**src/rtl/spi_pkg.sv**
```systemverilog
// Shared definitions for the SPI master: FSM state encoding, mode constants,
// byte width and the shift helpers used by the datapath.
package spi_pkg;

  localparam int SPI_BITS       = 8;
  localparam int SPI_EDGES      = 2 * SPI_BITS;
  localparam int SPI_BIT_CNT_W  = $clog2(SPI_BITS);

  // {cpol, cpha}
  localparam logic [1:0] SPI_MODE0 = 2'b00;
  localparam logic [1:0] SPI_MODE1 = 2'b01;
  localparam logic [1:0] SPI_MODE2 = 2'b10;
  localparam logic [1:0] SPI_MODE3 = 2'b11;

  typedef enum logic [2:0] {
    IDLE  = 3'd0,
    SETUP = 3'd1,
    XFER  = 3'd2,
    HOLD  = 3'd3,
    DONE  = 3'd4
  } spi_state_e;

  function automatic logic [SPI_BITS-1:0] shl1(input logic [SPI_BITS-1:0] v);
    return {v[SPI_BITS-2:0], 1'b0};
  endfunction

  function automatic logic [SPI_BITS-1:0] shift_in(input logic [SPI_BITS-1:0] v,
                                                   input logic                b);
    return {v[SPI_BITS-2:0], b};
  endfunction

endpackage

```
**src/rtl/spi_sclk_gen.sv**
```systemverilog
// SCLK generator: divides clk by CLK_DIV per half-period, emits 16 edges and
// then one extra silent tick (last_edge) that closes the hold half-period.
module spi_sclk_gen
  import spi_pkg::*;
#(
  parameter int CLK_DIV = 2
) (
  input  logic clk,
  input  logic rst,
  input  logic run,
  input  logic cpol,
  output logic sclk,
  output logic lead_tick,
  output logic trail_tick,
  output logic last_edge
);

  localparam int              CW       = $clog2(CLK_DIV + 1);
  localparam logic [CW-1:0]   DIV_LAST = CW'(CLK_DIV - 1);
  localparam logic [4:0]      EDGE_END = 5'(SPI_EDGES);

  logic [CW-1:0] r_div;
  logic [4:0]    r_edge;
  logic          r_sclk;
  logic          w_tick;
  logic          w_in_burst;

  assign w_tick     = run && (r_div == DIV_LAST);
  assign w_in_burst = (r_edge < EDGE_END);

  // Divider, edge counter and the SCLK register; idle level tracks cpol
  always_ff @(posedge clk or negedge rst) begin
    if (!rst) begin
      r_div  <= '0;
      r_edge <= '0;
      r_sclk <= 1'b0;
    end else if (!run) begin
      r_div  <= '0;
      r_edge <= '0;
      r_sclk <= cpol;
    end else begin
      if (w_tick) begin
        r_div <= '0;
      end else begin
        r_div <= r_div + CW'(1);
      end
      if (w_tick && w_in_burst) begin
        r_sclk <= ~r_sclk;
        r_edge <= r_edge + 5'd1;
      end else begin
        r_sclk <= r_sclk;
        r_edge <= r_edge;
      end
    end
  end

  // Edge k = r_edge+1, so even counts precede a leading (odd) edge
  assign lead_tick  = w_tick && w_in_burst && !r_edge[0];
  assign trail_tick = w_tick && w_in_burst &&  r_edge[0];
  assign last_edge  = w_tick && !w_in_burst;
  assign sclk       = r_sclk;

endmodule

```
**src/rtl/master_spi.sv**
```systemverilog
// Single-byte SPI master supporting all four CPOL/CPHA modes; owns the
// transfer FSM, the tx/rx shift registers and all registered outputs.
module master_spi
  import spi_pkg::*;
#(
  parameter int CLK_DIV = 2
) (
  input  logic                clk,
  input  logic                rst,
  input  logic                cpol,
  input  logic                cpha,
  input  logic                start,
  input  logic [SPI_BITS-1:0] data_in,
  input  logic                miso,
  output logic                sclk,
  output logic                mosi,
  output logic                ss,
  output logic                busy,
  output logic                done,
  output logic [SPI_BITS-1:0] data_out
);

  localparam logic [SPI_BIT_CNT_W-1:0] LAST_BIT = SPI_BIT_CNT_W'(SPI_BITS - 1);

  spi_state_e                 r_state;
  logic                       r_cpol;
  logic                       r_cpha;
  logic [SPI_BITS-1:0]        r_tx;
  logic [SPI_BITS-1:0]        r_rx;
  logic [SPI_BIT_CNT_W-1:0]   r_bit_cnt;
  logic                       r_mosi;
  logic                       r_ss;
  logic                       r_busy;
  logic                       r_done;
  logic [SPI_BITS-1:0]        r_data_out;

  spi_state_e                 w_state_nxt;
  logic                       w_cpol_nxt;
  logic                       w_cpha_nxt;
  logic [SPI_BITS-1:0]        w_tx_nxt;
  logic [SPI_BITS-1:0]        w_rx_nxt;
  logic [SPI_BIT_CNT_W-1:0]   w_bit_nxt;
  logic                       w_mosi_nxt;
  logic                       w_ss_nxt;
  logic                       w_busy_nxt;
  logic                       w_done_nxt;
  logic [SPI_BITS-1:0]        w_dout_nxt;

  logic                       w_run;
  logic                       w_gen_cpol;
  logic                       w_sclk;
  logic                       w_lead;
  logic                       w_trail;
  logic                       w_last;

  assign w_run      = (r_state == XFER) || (r_state == HOLD);
  // SETUP already uses the latched polarity so a late cpol change cannot glitch SCLK
  assign w_gen_cpol = ((r_state == IDLE) || (r_state == DONE)) ? cpol : r_cpol;

  spi_sclk_gen #(
    .CLK_DIV (CLK_DIV)
  ) u_sclk_gen (
    .clk        (clk),
    .rst        (rst),
    .run        (w_run),
    .cpol       (w_gen_cpol),
    .sclk       (w_sclk),
    .lead_tick  (w_lead),
    .trail_tick (w_trail),
    .last_edge  (w_last)
  );

  // Next-state and next-datapath values for every register
  always_comb begin
    w_state_nxt = r_state;
    w_cpol_nxt  = r_cpol;
    w_cpha_nxt  = r_cpha;
    w_tx_nxt    = r_tx;
    w_rx_nxt    = r_rx;
    w_bit_nxt   = r_bit_cnt;
    w_mosi_nxt  = r_mosi;
    w_ss_nxt    = r_ss;
    w_busy_nxt  = r_busy;
    w_done_nxt  = 1'b0;
    w_dout_nxt  = r_data_out;
    case (r_state)
      IDLE, DONE: begin
        w_ss_nxt   = 1'b1;
        w_busy_nxt = 1'b0;
        if (start) begin
          w_cpol_nxt  = cpol;
          w_cpha_nxt  = cpha;
          w_tx_nxt    = data_in;
          w_state_nxt = SETUP;
        end else begin
          w_state_nxt = IDLE;
        end
      end
      SETUP: begin
        w_ss_nxt    = 1'b0;
        w_busy_nxt  = 1'b1;
        w_rx_nxt    = '0;
        w_bit_nxt   = '0;
        w_state_nxt = XFER;
        if (!r_cpha) begin
          w_mosi_nxt = r_tx[SPI_BITS-1];
        end else begin
          w_mosi_nxt = r_mosi;
        end
      end
      XFER: begin
        if (w_lead) begin
          if (!r_cpha) begin
            w_rx_nxt = shift_in(r_rx, miso);
          end else if (r_bit_cnt == '0) begin
            w_mosi_nxt = r_tx[SPI_BITS-1];
          end else begin
            w_tx_nxt   = shl1(r_tx);
            w_mosi_nxt = r_tx[SPI_BITS-2];
          end
        end else if (w_trail) begin
          w_bit_nxt = r_bit_cnt + SPI_BIT_CNT_W'(1);
          if (r_cpha) begin
            w_rx_nxt = shift_in(r_rx, miso);
          end else if (r_bit_cnt != LAST_BIT) begin
            w_tx_nxt   = shl1(r_tx);
            w_mosi_nxt = r_tx[SPI_BITS-2];
          end else begin
            w_mosi_nxt = r_mosi;
          end
          if (r_bit_cnt == LAST_BIT) begin
            w_state_nxt = HOLD;
          end else begin
            w_state_nxt = XFER;
          end
        end else begin
          w_state_nxt = XFER;
        end
      end
      HOLD: begin
        if (w_last) begin
          w_state_nxt = DONE;
          w_ss_nxt    = 1'b1;
          w_busy_nxt  = 1'b0;
          w_done_nxt  = 1'b1;
          w_dout_nxt  = r_rx;
        end else begin
          w_state_nxt = HOLD;
        end
      end
      default: begin
        w_state_nxt = IDLE;
        w_ss_nxt    = 1'b1;
        w_busy_nxt  = 1'b0;
      end
    endcase
  end

  // FSM state register
  always_ff @(posedge clk or negedge rst) begin
    if (!rst) begin
      r_state <= IDLE;
    end else begin
      r_state <= w_state_nxt;
    end
  end

  // Latched transfer settings, shift registers and registered outputs
  always_ff @(posedge clk or negedge rst) begin
    if (!rst) begin
      r_cpol     <= 1'b0;
      r_cpha     <= 1'b0;
      r_tx       <= '0;
      r_rx       <= '0;
      r_bit_cnt  <= '0;
      r_mosi     <= 1'b0;
      r_ss       <= 1'b1;
      r_busy     <= 1'b0;
      r_done     <= 1'b0;
      r_data_out <= '0;
    end else begin
      r_cpol     <= w_cpol_nxt;
      r_cpha     <= w_cpha_nxt;
      r_tx       <= w_tx_nxt;
      r_rx       <= w_rx_nxt;
      r_bit_cnt  <= w_bit_nxt;
      r_mosi     <= w_mosi_nxt;
      r_ss       <= w_ss_nxt;
      r_busy     <= w_busy_nxt;
      r_done     <= w_done_nxt;
      r_data_out <= w_dout_nxt;
    end
  end

  assign sclk     = w_sclk;
  assign mosi     = r_mosi;
  assign ss       = r_ss;
  assign busy     = r_busy;
  assign done     = r_done;
  assign data_out = r_data_out;

endmodule

```
**config.mk**
```make
export PLATFORM = ihp-sg13g2
export DESIGN_NAME = master_spi
export DESIGN_NICKNAME = d
export VERILOG_FILES = /design/src/rtl/spi_pkg.sv /design/src/rtl/spi_sclk_gen.sv /design/src/rtl/master_spi.sv
export SDC_FILE = /design/constraint.sdc
export NUM_CORES = 1
export LEC_CHECK = 0
export BUFFER_PORTS_ARGS = -buffer_cell sg13g2_buf_1
export CORE_ASPECT_RATIO = 2
export CORE_MARGIN = 20
export CORE_UTILIZATION = 50
export DETAILED_ROUTE_END_ITERATION = 8
export PLACE_DENSITY = 0.71
export SYNTH_ARGS = -nofsm -noshare
export SYNTH_HDL_FRONTEND = slang
export SYNTH_SLANG_ARGS = --single-unit
```
**constraint.sdc**
```tcl
create_clock -name clk -period 1.2 [get_ports clk]
set_input_delay 0.18 -clock clk [delete_from_list [all_inputs] [get_ports clk]]
set_output_delay 0.18 -clock clk [all_outputs]
set_load 0.05 [all_outputs]
```
=== Word level (Yosys, flattened, before mapping) ===
Index checks and enable logic that the tools add are counted.

* Add/sub/neg operators: 3
* $lt $le $gt $ge: 1
* Equality and inequality tests: 20
* Mux-type cells: 43
* Bitwise gates (word level): 2
* Reductions and logical operators: 21

{| class="wikitable"
|+ Operators with widths
! kind !! number
|-
| 2-to-1 mux 8 bit || 11
|-
| one-hot mux 8 bit (2 select lines) || 2
|-
| 2-to-1 mux 1 bit || 16
|-
| 2-to-1 mux 3 bit || 5
|-
| != test 3 bit (second input constant) || 4
|-
| one-hot mux 3 bit (4 select lines) || 1
|-
| 2-to-1 mux 5 bit || 2
|-
| != test 2 bit (second input constant) || 4
|-
| AND reduction 7 bit || 1
|-
| == test 3 x 2 -> 1 bit (second input constant) || 2
|-
| == test 3 bit (second input constant) || 2
|-
| logical NOT 3 bit || 2
|-
| != test 3 x 2 -> 1 bit (second input constant) || 2
|-
| one-hot mux 1 bit (3 select lines) || 2
|-
| one-hot mux 3 bit (2 select lines) || 1
|-
| AND reduction 2 bit || 3
|-
| AND reduction 6 bit || 1
|-
| adder 5 x 1 -> 5 bit (second input constant) || 1
|-
| logical AND 1 bit || 5
|-
| < comparator 5 bit (second input constant) || 1
|-
| 2-to-1 mux 2 bit || 2
|-
| != test 2 x 1 -> 1 bit (second input constant) || 2
|-
| != test 4 bit (second input constant) || 1
|-
| AND reduction 4 bit || 1
|-
| other kinds (12) || 16
|}

* Bits in registers: 44
* Output and inout bits: 13

=== Logic depth before layout (Yosys ltp) ===
Gate-level depths: netlist of run 1.

* Word-level depth: 8
* Mapped depth: 6
* Mapped depth without buffers: 4

=== Cells and area by module ===
Synthesis of run 1 repeated with hierarchy kept, for this count alone.

* Cell total of the unflattened synthesis: 196
* Area total of the unflattened synthesis: 3788.4 sq um

{| class="wikitable"
|+ Modules (own cells, without submodules)
! module !! times used !! cells each !! area an instance (sq um) !! seq. area each (sq um)
|-
| master_spi || 1 || 154 || 3055.4 || 1763.6
|-
| spi_sclk_gen || 1 || 42 || 733.0 || 391.9
|}

=== Worst setup path before layout of run 1 ===
OpenSTA, ideal clock, no wires.

* Kind: reg-to-reg
* Start point: register u_sclk_gen.r_div[0]
* End point: register r_data_out[0] (netlist: data_out[0])
* Data arrival time: 0.853 ns
* Data required time: 1.077 ns
* Slack: 0.224 ns
* Cell stages (with the launch flop): 6
* Cell sequence: dfrbpq_1 nor2b_2 nand3_1 nor2_2 buf_8 mux2_1

* Longest elaborated chain between the ends: 4

{| class="wikitable"
|+ Ends and longest elaborated chain
! element !! line !! RTL
|-
| start, declared || spi_sclk_gen.sv:22 || <nowiki>logic [CW-1:0] r_div;</nowiki>
|-
| start signal, assigned || spi_sclk_gen.sv:45 || <nowiki>r_div <= r_div + CW'(1);</nowiki>
|-
| == test 2 x 1 -> 1 bit || spi_sclk_gen.sv:28 || <nowiki>assign w_tick = run && (r_div == DIV_LAST);</nowiki>
|-
| logical AND 1 bit || spi_sclk_gen.sv:28 ||
|-
| logical AND 1 bit || spi_sclk_gen.sv:60 || <nowiki>assign last_edge = w_tick && !w_in_burst;</nowiki>
|-
| AND reduction 2 bit (no line) || n/a ||
|-
| end signal, assigned || master_spi.sv:191 || <nowiki>r_data_out <= w_dout_nxt;</nowiki>
|-
| end, declared || master_spi.sv:35 || <nowiki>logic [SPI_BITS-1:0] r_data_out;</nowiki>
|}

No other way between the ends.
A chain may end at the register's enable or synchronous reset.

=== Final worst setup path of run 1 ===
* Start point: register u_sclk_gen.r_div[1]
* End point: register r_rx[2]

* Longest elaborated chain between the ends: 6

{| class="wikitable"
|+ Ends and longest elaborated chain
! element !! line !! RTL
|-
| == test 2 x 1 -> 1 bit * || spi_sclk_gen.sv:28 ||
|-
| logical AND 1 bit * || spi_sclk_gen.sv:28 ||
|-
| logical AND 1 bit * || spi_sclk_gen.sv:58, spi_sclk_gen.sv:59 ||
|-
| logical AND 1 bit, on equally long branches || spi_sclk_gen.sv:59, spi_sclk_gen.sv:58 ||
|-
| != test 3 x 1 -> 1 bit (no line), or another cell as far along || n/a ||
|-
| AND reduction 4 bit (no line) or one-hot mux 8 bit (2 select lines) (tied branches) || n/a ||
|-
| end signal, assigned || master_spi.sv:185 || <nowiki>r_rx <= w_rx_nxt;</nowiki>
|-
| end, declared || master_spi.sv:29 || <nowiki>logic [SPI_BITS-1:0] r_rx;</nowiki>
|}

Every way passes the cells marked *; elsewhere a longest branch is shown, timed or not.

==> results of run 1 <==
## power groups by stage
stage	sequential (mW)	combinational (mW)	clock, mW
2_1_floorplan	3.32	1.59	0
3_3_place_gp	3.17	2.23	0
3_5_place_dp	3.18	2.25	0
4_1_cts	3.15	2.30	0.635
5_1_grt	3.20	2.52	0.691
6_report	3.15	2.28	0.611
## cells by family (layout without fill, tap and decap cells)
group / after synthesis / count (layout) / synth area share
multiplexers: 19 / 19 / 0.0827
flip-flops: 44 / 44 / 0.517
buffers and inverters: 21 / 82 / 0.0422
XOR/XNOR: 6 / 6 / 0.0209
AO/OA/AOI/OAI: 28 / 28 / 0.0670
AND/OR/NAND/NOR: 114 / 114 / 0.270
## path summary, 6_finish.rpt
kind | slack [ns] | end | startpoint
setup / recovery | 0.09 | r_rx[2] | u_sclk_gen.r_div[1]
hold / removal | 0.14 | r_tx[0] | data_in[0]
setup reg to reg | 0.09 | r_rx[2] | u_sclk_gen.r_div[1]
hold reg to reg | 0.30 | u_sclk_gen.r_div[0] | u_sclk_gen.r_div[0]
max in group asynchronous | 0.62 | r_cpol | rst
min in group asynchronous | 0.25 | r_bit_cnt[0] | rst
## registers in the layout, indices dropped and copies added (netlist names)
register / count
data_out: 8
r_rx: 8
r_tx: 8
u_sclk_gen.r_edge: 5
r_bit_cnt: 3
r_state: 3
u_sclk_gen.r_div: 2
busy: 1
done: 1
mosi: 1
r_cpha: 1
r_cpol: 1
ss: 1
u_sclk_gen.sclk: 1
## layout by cell type, fill, tap and decap left out, types with 5 or more instances in the layout
master,synthesis,final
and4_1,8,8
a21oi_1,6,6
nand3b_1,12,12
and2_1,5,5
nand3_1,13,13
nand2b_1,8,8
mux2_1,19,19
dfrbpq_1,44,44
nor2b_1,10,10
nor2_1,23,23
buf_2,7,6
nand2_1,6,6
inv_1,7,11
buf_4,1,11
o21ai_1,16,16
buf_1,5,54
nor3_1,12,12
## cell usage after synthesis, drive strengths merged
master  count  area, µm²
dfrbpq     44       2160
nor2       25        189
mux2       19        345
o21ai      16        145
buf        14        138
nand3      13        118
nor3       13        125
nand3b     12        152
nor2b      12        116
nand2b      9       87.1
and4        8        116
inv         7       38.1
a21oi       6       54.4
nand2       6       43.5
and2        5       45.4
nor4        5       65.3
a21o        4       50.8
nand4       4       43.5
xnor2       4       58.1
a221oi      2       29.0
xor2        2       29.0
or2         1       9.07
or4         1       14.5
## metal layers
metal	up-vias	share of wire	wire length, µm
Metal5	-	0	0
Metal4	0	0.057	418
Metal3	65	0.32	2340
Metal2	795	0.62	4520
Metal1	967	-	-
## per-stage QoR
step                      setup TNS (ns)  instance area [µm²]
after global placement                 0                 4490
after CTS                              0                 4660
after floorplan                        0                 4170
after detailed placement         -0.0115                 4490
final                                  0                 4660
after global routing                   0                 4660
## area by class of cell
| type | instances | area, µm² |
|---|---|---|
| Clock inverter | 4 | 21.8 |
| Sequential cell | 44 | 2160 |
| Fill cell | 445 | 3370 |
| Inverter | 7 | 38.1 |
| Timing Repair Buffer | 62 | 475 |
| Multi-Input combinational cell | 167 | 1840 |
| Clock buffer | 9 | 131 |
## worst register-to-register path, stage delays in order (launching register included)
cell and delay, ns:
dfrbpq_1 0.20, nand2b_1 0.16, nor3_1 0.16, and2_1 0.26, mux2_1 0.21
==> summary.txt, run 1 <==
Power and ir drop
  – P_int: 4.20 mW
  – Total power divided by cell area: 1300 nW/µm²
  – Tot Pwr: 6.04 mW
  – Static leakage: 231 nW
  – Switching Share: 0.304
  – Clk pwr share: 0.101
  – Switch Pwr: 1.84 mW
  – Logic pwr share: 0.377
  – Reg power frac: 0.521
  – Peak supply drop: 13.8 mV

Timing
  – WHS: 0.136 ns
  – Period minus WS final: 1.11 ns
  – Final Max Slew Viols: 0
  – Max Clock Freq: 904 MHz
  – Setup Skew: 0.00620 ns
  – Measured slew at the worst slew-check pin: 0.259 ns
  – Number of max-fanout violations in the final report: 0
  – Slew Limit Headroom: 0.897
  – RSZ-0062 raised after global routing: no
  – PnR worst setup slack: 0.0933 ns
  – Final setup viols: 0
  – Tcrit/Tclk final: 0.922
  – Final Hold Fails: 0

Finish
  – Share of cells above drive strength 1: 0.0819
  – Layout Utilization: 0.581
  – Fin nets: 305
  – ANT cells: 0
  – Synth-to-Final Area Change: 11.8%
  – Fin cells: 293

Clocking
  – Clock sinks: 44
  – CTS root buf: buf_4
  – Post_cts resized: 0
  – Latest clock arrival within the worst-skew pair: 0.23 ns
  – Post-CTS setup buffer count: 1
  – Clock Path Buffers: 2
  – CTS H-Tree Depth: 3
  – Clock transition at path regs: 0.05 ns
  – Hold buffers post-CTS: 0
  – CTS Buf Count: 9
  – CTS tree: done

Drt
  – Drt via density: 6.24
  – Drt first pass iters: 4
  – Routed vias: 1827
  – DRC errors left: 0
  – First DRT Iteration DRCs: 154
  – ANT nets after route: 0
  – Routed wire per std cell: 24.8 µm
  – Routed WL: 7.28 mm

Synthesis
  – Sequential area share after synthesis: 0.517
  – Netlist cell types: 31
  – Post-Synthesis Cells: 232
  – Register bit total from synthesis: 44
  – Mean area per synthesized cell: 18.0 µm²
  – Synthesized net count: 246
  – Synth warn: 1
  – Cell Area, Synth: 4170 µm²

Critical path
  – CP Max Fanout: 8
  – CP Data Arrival Time: 1.22 ns
  – Top delay family on crit path: simple AND/OR/NAND/NOR gates
  – Levels on crit path: 4
  – Worst path required time: 1.31 ns
  – FF-to-FF path depth: 4
  – Critical path's largest stage delay: 0.26 ns
  – CP Cell Sequence: nand2b_1, nor3_1, and2_1, mux2_1
  – CP bufs+invs: 0
  – Setup crit start kind: flip-flop
  – Crit. End Element: flip-flop
  – Kind of critical path: reg2reg
  – Slowest stage cell, crit path: and2_1

Floorplan
  – IO Pins: 27
  – Die Span Y: 169 µm
  – Die Area: 17700 µm²
  – Starting Density: 0.519
  – Tap Cells: 0
  – Die Width: 105 µm
  – Core area: 8020 µm²
  – Rows: 33

Placed design
  – Place WS: -0.0105 ns
  – IO buf count: 26
  – Placed Cells: 279
  – Final HPWL DP: 5.69 mm
  – Placer Congestion: 0.464

GRT
  – Initial antenna violation count: 0
  – Total GRT Usage: 0.0625
  – Global-route wire length before repair: 11.6 mm
  – GRT overflow: 0
  – Metal3 Use GR: 0.0706
  – Vias in the first global route: 1824
  – Pin count of the biggest net entering global routing: 9
  – Grt Metal4 use: 0
  – GRT Max-Usage Layer: Metal2
  – Metal2 Use GR: 0.197

Hold path
  – HP Class: in2reg
  – Hold depth: 3

Flow run
  – Max Cap Viol: 0

Run status
  – Status: finished, final reports clean
(Power assumes the default switching activity.)
==> inputs of run 2 (changes only) <==
- CORE_ASPECT_RATIO: 2 -> not set
==> summary.txt, run 2 (synthesized netlist as in run 1, its figures left out) <==
Run status
  – Status: finished, final reports clean

Timing
  – Max Clock Freq: 889 MHz (-1.6%)
  – Slew Limit Headroom: 0.890 (-0.00643)
  – Setup Skew: 0.00651 ns (+0.000316 ns)
  – Final setup viols: 0 (unchanged)
  – PnR worst setup slack: 0.0750 ns (-0.0183 ns)
  – TNS Setup: 0 ns (unchanged)
  – Measured slew at the worst slew-check pin: 0.275 ns (+0.0161 ns)
  – Final Max Slew Viols: 0 (unchanged)
  – RSZ-0062 raised after global routing: no
  – Number of max-fanout violations in the final report: 0 (unchanged)
  – Tcrit/Tclk final: 0.938 (+0.0152)
  – Period minus WS final: 1.13 ns (+0.0183 ns)
  – WHS: 0.140 ns (+0.00395 ns)
  – Final Hold Fails: 0 (unchanged)

GRT
  – Pin count of the biggest net entering global routing: 9 (unchanged)
  – Initial antenna violation count: 0 (unchanged)
  – Global-route wire length before repair: 12.0 mm (+2.6%)
  – Total GRT Usage: 0.0608 (-0.00178)
  – Vias in the first global route: 2002 (+9.8%)
  – GRT overflow: 0 (unchanged)

Finish
  – Sequential cell area: 2160 µm² (unchanged)
  – Multi-input logic area: 1840 µm² (about the same)
  – Synth-to-Final Area Change: 12.1%
  – Fin nets: 306 (+0.33%)
  – Most common cell after layout, fill and taps aside: buf_1
  – Share of cells above drive strength 1: 0.0782 (-0.00368)
  – Layout Utilization: 0.592 (+0.0119)
  – ANT cells: 0 (unchanged)
  – Commonest non-fill, non-tap cells in the layout: buf_1 (57), dfrbpq_1 (44), nor2_1 (23)
  – Fill count: 422 (-5.2%)

Floorplan
  – Tap Cells: 0 (unchanged)
  – IO Pins: 27 (unchanged)
  – Core area: 7890 µm² (-1.7%)
  – Die Span Y: 131 µm (-22%)
  – Die Width: 131 µm (+26%)
  – Die Area: 17200 µm² (-2.5%)
  – Rows: 23 (-30%)
  – Starting Density: 0.528 (+0.00896)

Drt
  – Drt first pass iters: 4 (unchanged)
  – Drt via density: 6.21 (-0.34%)
  – Metal3 WL: 3.10 mm (+33%)
  – ANT nets after route: 0 (unchanged)
  – Routed wire per std cell: 24.0 µm (-3.3%)
  – Top sig layer: Metal5
  – WL Metal2: 3.72 mm (-18%)
  – DRC errors left: 0 (unchanged)
  – Routed wl Metal4: 215 µm (-49%)
  – First DRT Iteration DRCs: 119 (-23%)
  – Routed WL: 7.06 mm (-3.0%)
  – Routed vias: 1827 (unchanged)

Hold path
  – HP Class: in2reg

Clocking
  – CTS root buf: buf_4
  – CTS H-Tree Depth: 3 (unchanged)
  – Clock transition at path regs: 0.05 ns (about the same)
  – CTS Buf Count: 9 (unchanged)
  – Latest clock arrival within the worst-skew pair: 0.23 ns (about the same)
  – Clock sinks: 44 (unchanged)
  – CTS tree: done
  – Clock Path Buffers: 2 (unchanged)

Placed design
  – Placer Congestion: 0.478 (+2.9%)
  – Final HPWL DP: 5.18 mm (-8.9%)
  – Place WS: -0.0303 ns (-0.0197 ns)
  – IO buf count: 26 (unchanged)

Critical path
  – Kind of critical path: reg2reg
  – Worst path required time: 1.32 ns (about the same)
  – Crit. End Element: flip-flop
  – Slowest stage cell, crit path: and4_1
  – Critical path's largest stage delay: 0.26 ns (about the same)
  – Setup crit start kind: flip-flop
  – Flop2flop setup slack: 0.07 ns (-0.02 ns)
  – CP Data Arrival Time: 1.25 ns (+0.03 ns)
  – CP Cell Sequence: nor2b_2, buf_1, and4_1, nand3b_1, and4_1
  – CP bufs+invs: 1 (+1)
  – CP Max Fanout: 7 (-1)
  – Top delay family on crit path: simple AND/OR/NAND/NOR gates
  – Worst path most repeated cell: and4_1

Power and ir drop
  – Static leakage: 224 nW (-3.3%)
  – Peak supply drop: 16.2 mV (+18%)
  – Total power divided by cell area: 1300 nW/µm² (about the same)
  – Tot Pwr: 6.06 mW (+0.30%)

Flow run
  – Max Cap Viol: 0 (unchanged)
-- run 2: cell types whose count changed in the layout (fill, tap and decap cells not counted), sizes merged --
cell  before  now
buf       71   72
-- run 2: metrics by stage --
| stage | instance area (µm²) | cells |
|---|---|---|
| after floorplan | 4170 | 232 |
| after global routing | 4670 | 294 |
| after detailed placement | 4500 | 280 |
| after CTS | 4670 | 294 |
| after global placement | 4500 | 280 |
| final | 4670 | 294 |
-- run 2: per-layer routing --
layer | track usage | vias to the layer above
Metal5 | 0 | -
Metal3 | 0.0976 | 43
Metal1 | - | 972
Metal4 | 0 | 2
Metal2 | 0.152 | 810
-- run 2: power breakdown --
part	total [mW]	switching, mW	internal [mW]
logic	2.28	1.24	1.05
registers	3.15	0.282	2.87
clock network	0.623	0.337	0.286
total	6.06	1.86	4.20
-- run 2: repair_timing --
item,CTS,global route
setup buffers,1,0
gates resized for setup,0,1
hold buffers,0,0
pin swaps,1,0
setup endpoints to repair,7,1
-- run 2: area by class of cell --
class | count | share of cell area
flip-flops and latches | 44 | 0.461
multi-input cells | 167 | 0.393
repair buffers | 63 | 0.104
clock buffers | 9 | 0.0280
inverters | 7 | 0.00816
clock inverters | 4 | 0.00466
-- run 2: worst register-to-register path: stages (launching register included) --
cell and delay (ns):
dfrbpq_1 0.22, nor2b_2 0.17, buf_1 0.12, and4_1 0.26, nand3b_1 0.13, and4_1 0.11
-- run 2: path summary, 6_finish.rpt --
path	start	endpoint	cells after the start
worst max-delay path	u_sclk_gen.r_div[0]	r_tx[3]	5
worst min register to register	r_state[2]	ss	1
min in group asynchronous	rst	r_rx[0]	1
max in group asynchronous	rst	r_tx[6]	3
worst max register to register	u_sclk_gen.r_div[0]	r_tx[3]	5
worst min-delay path	data_in[0]	r_tx[0]	3
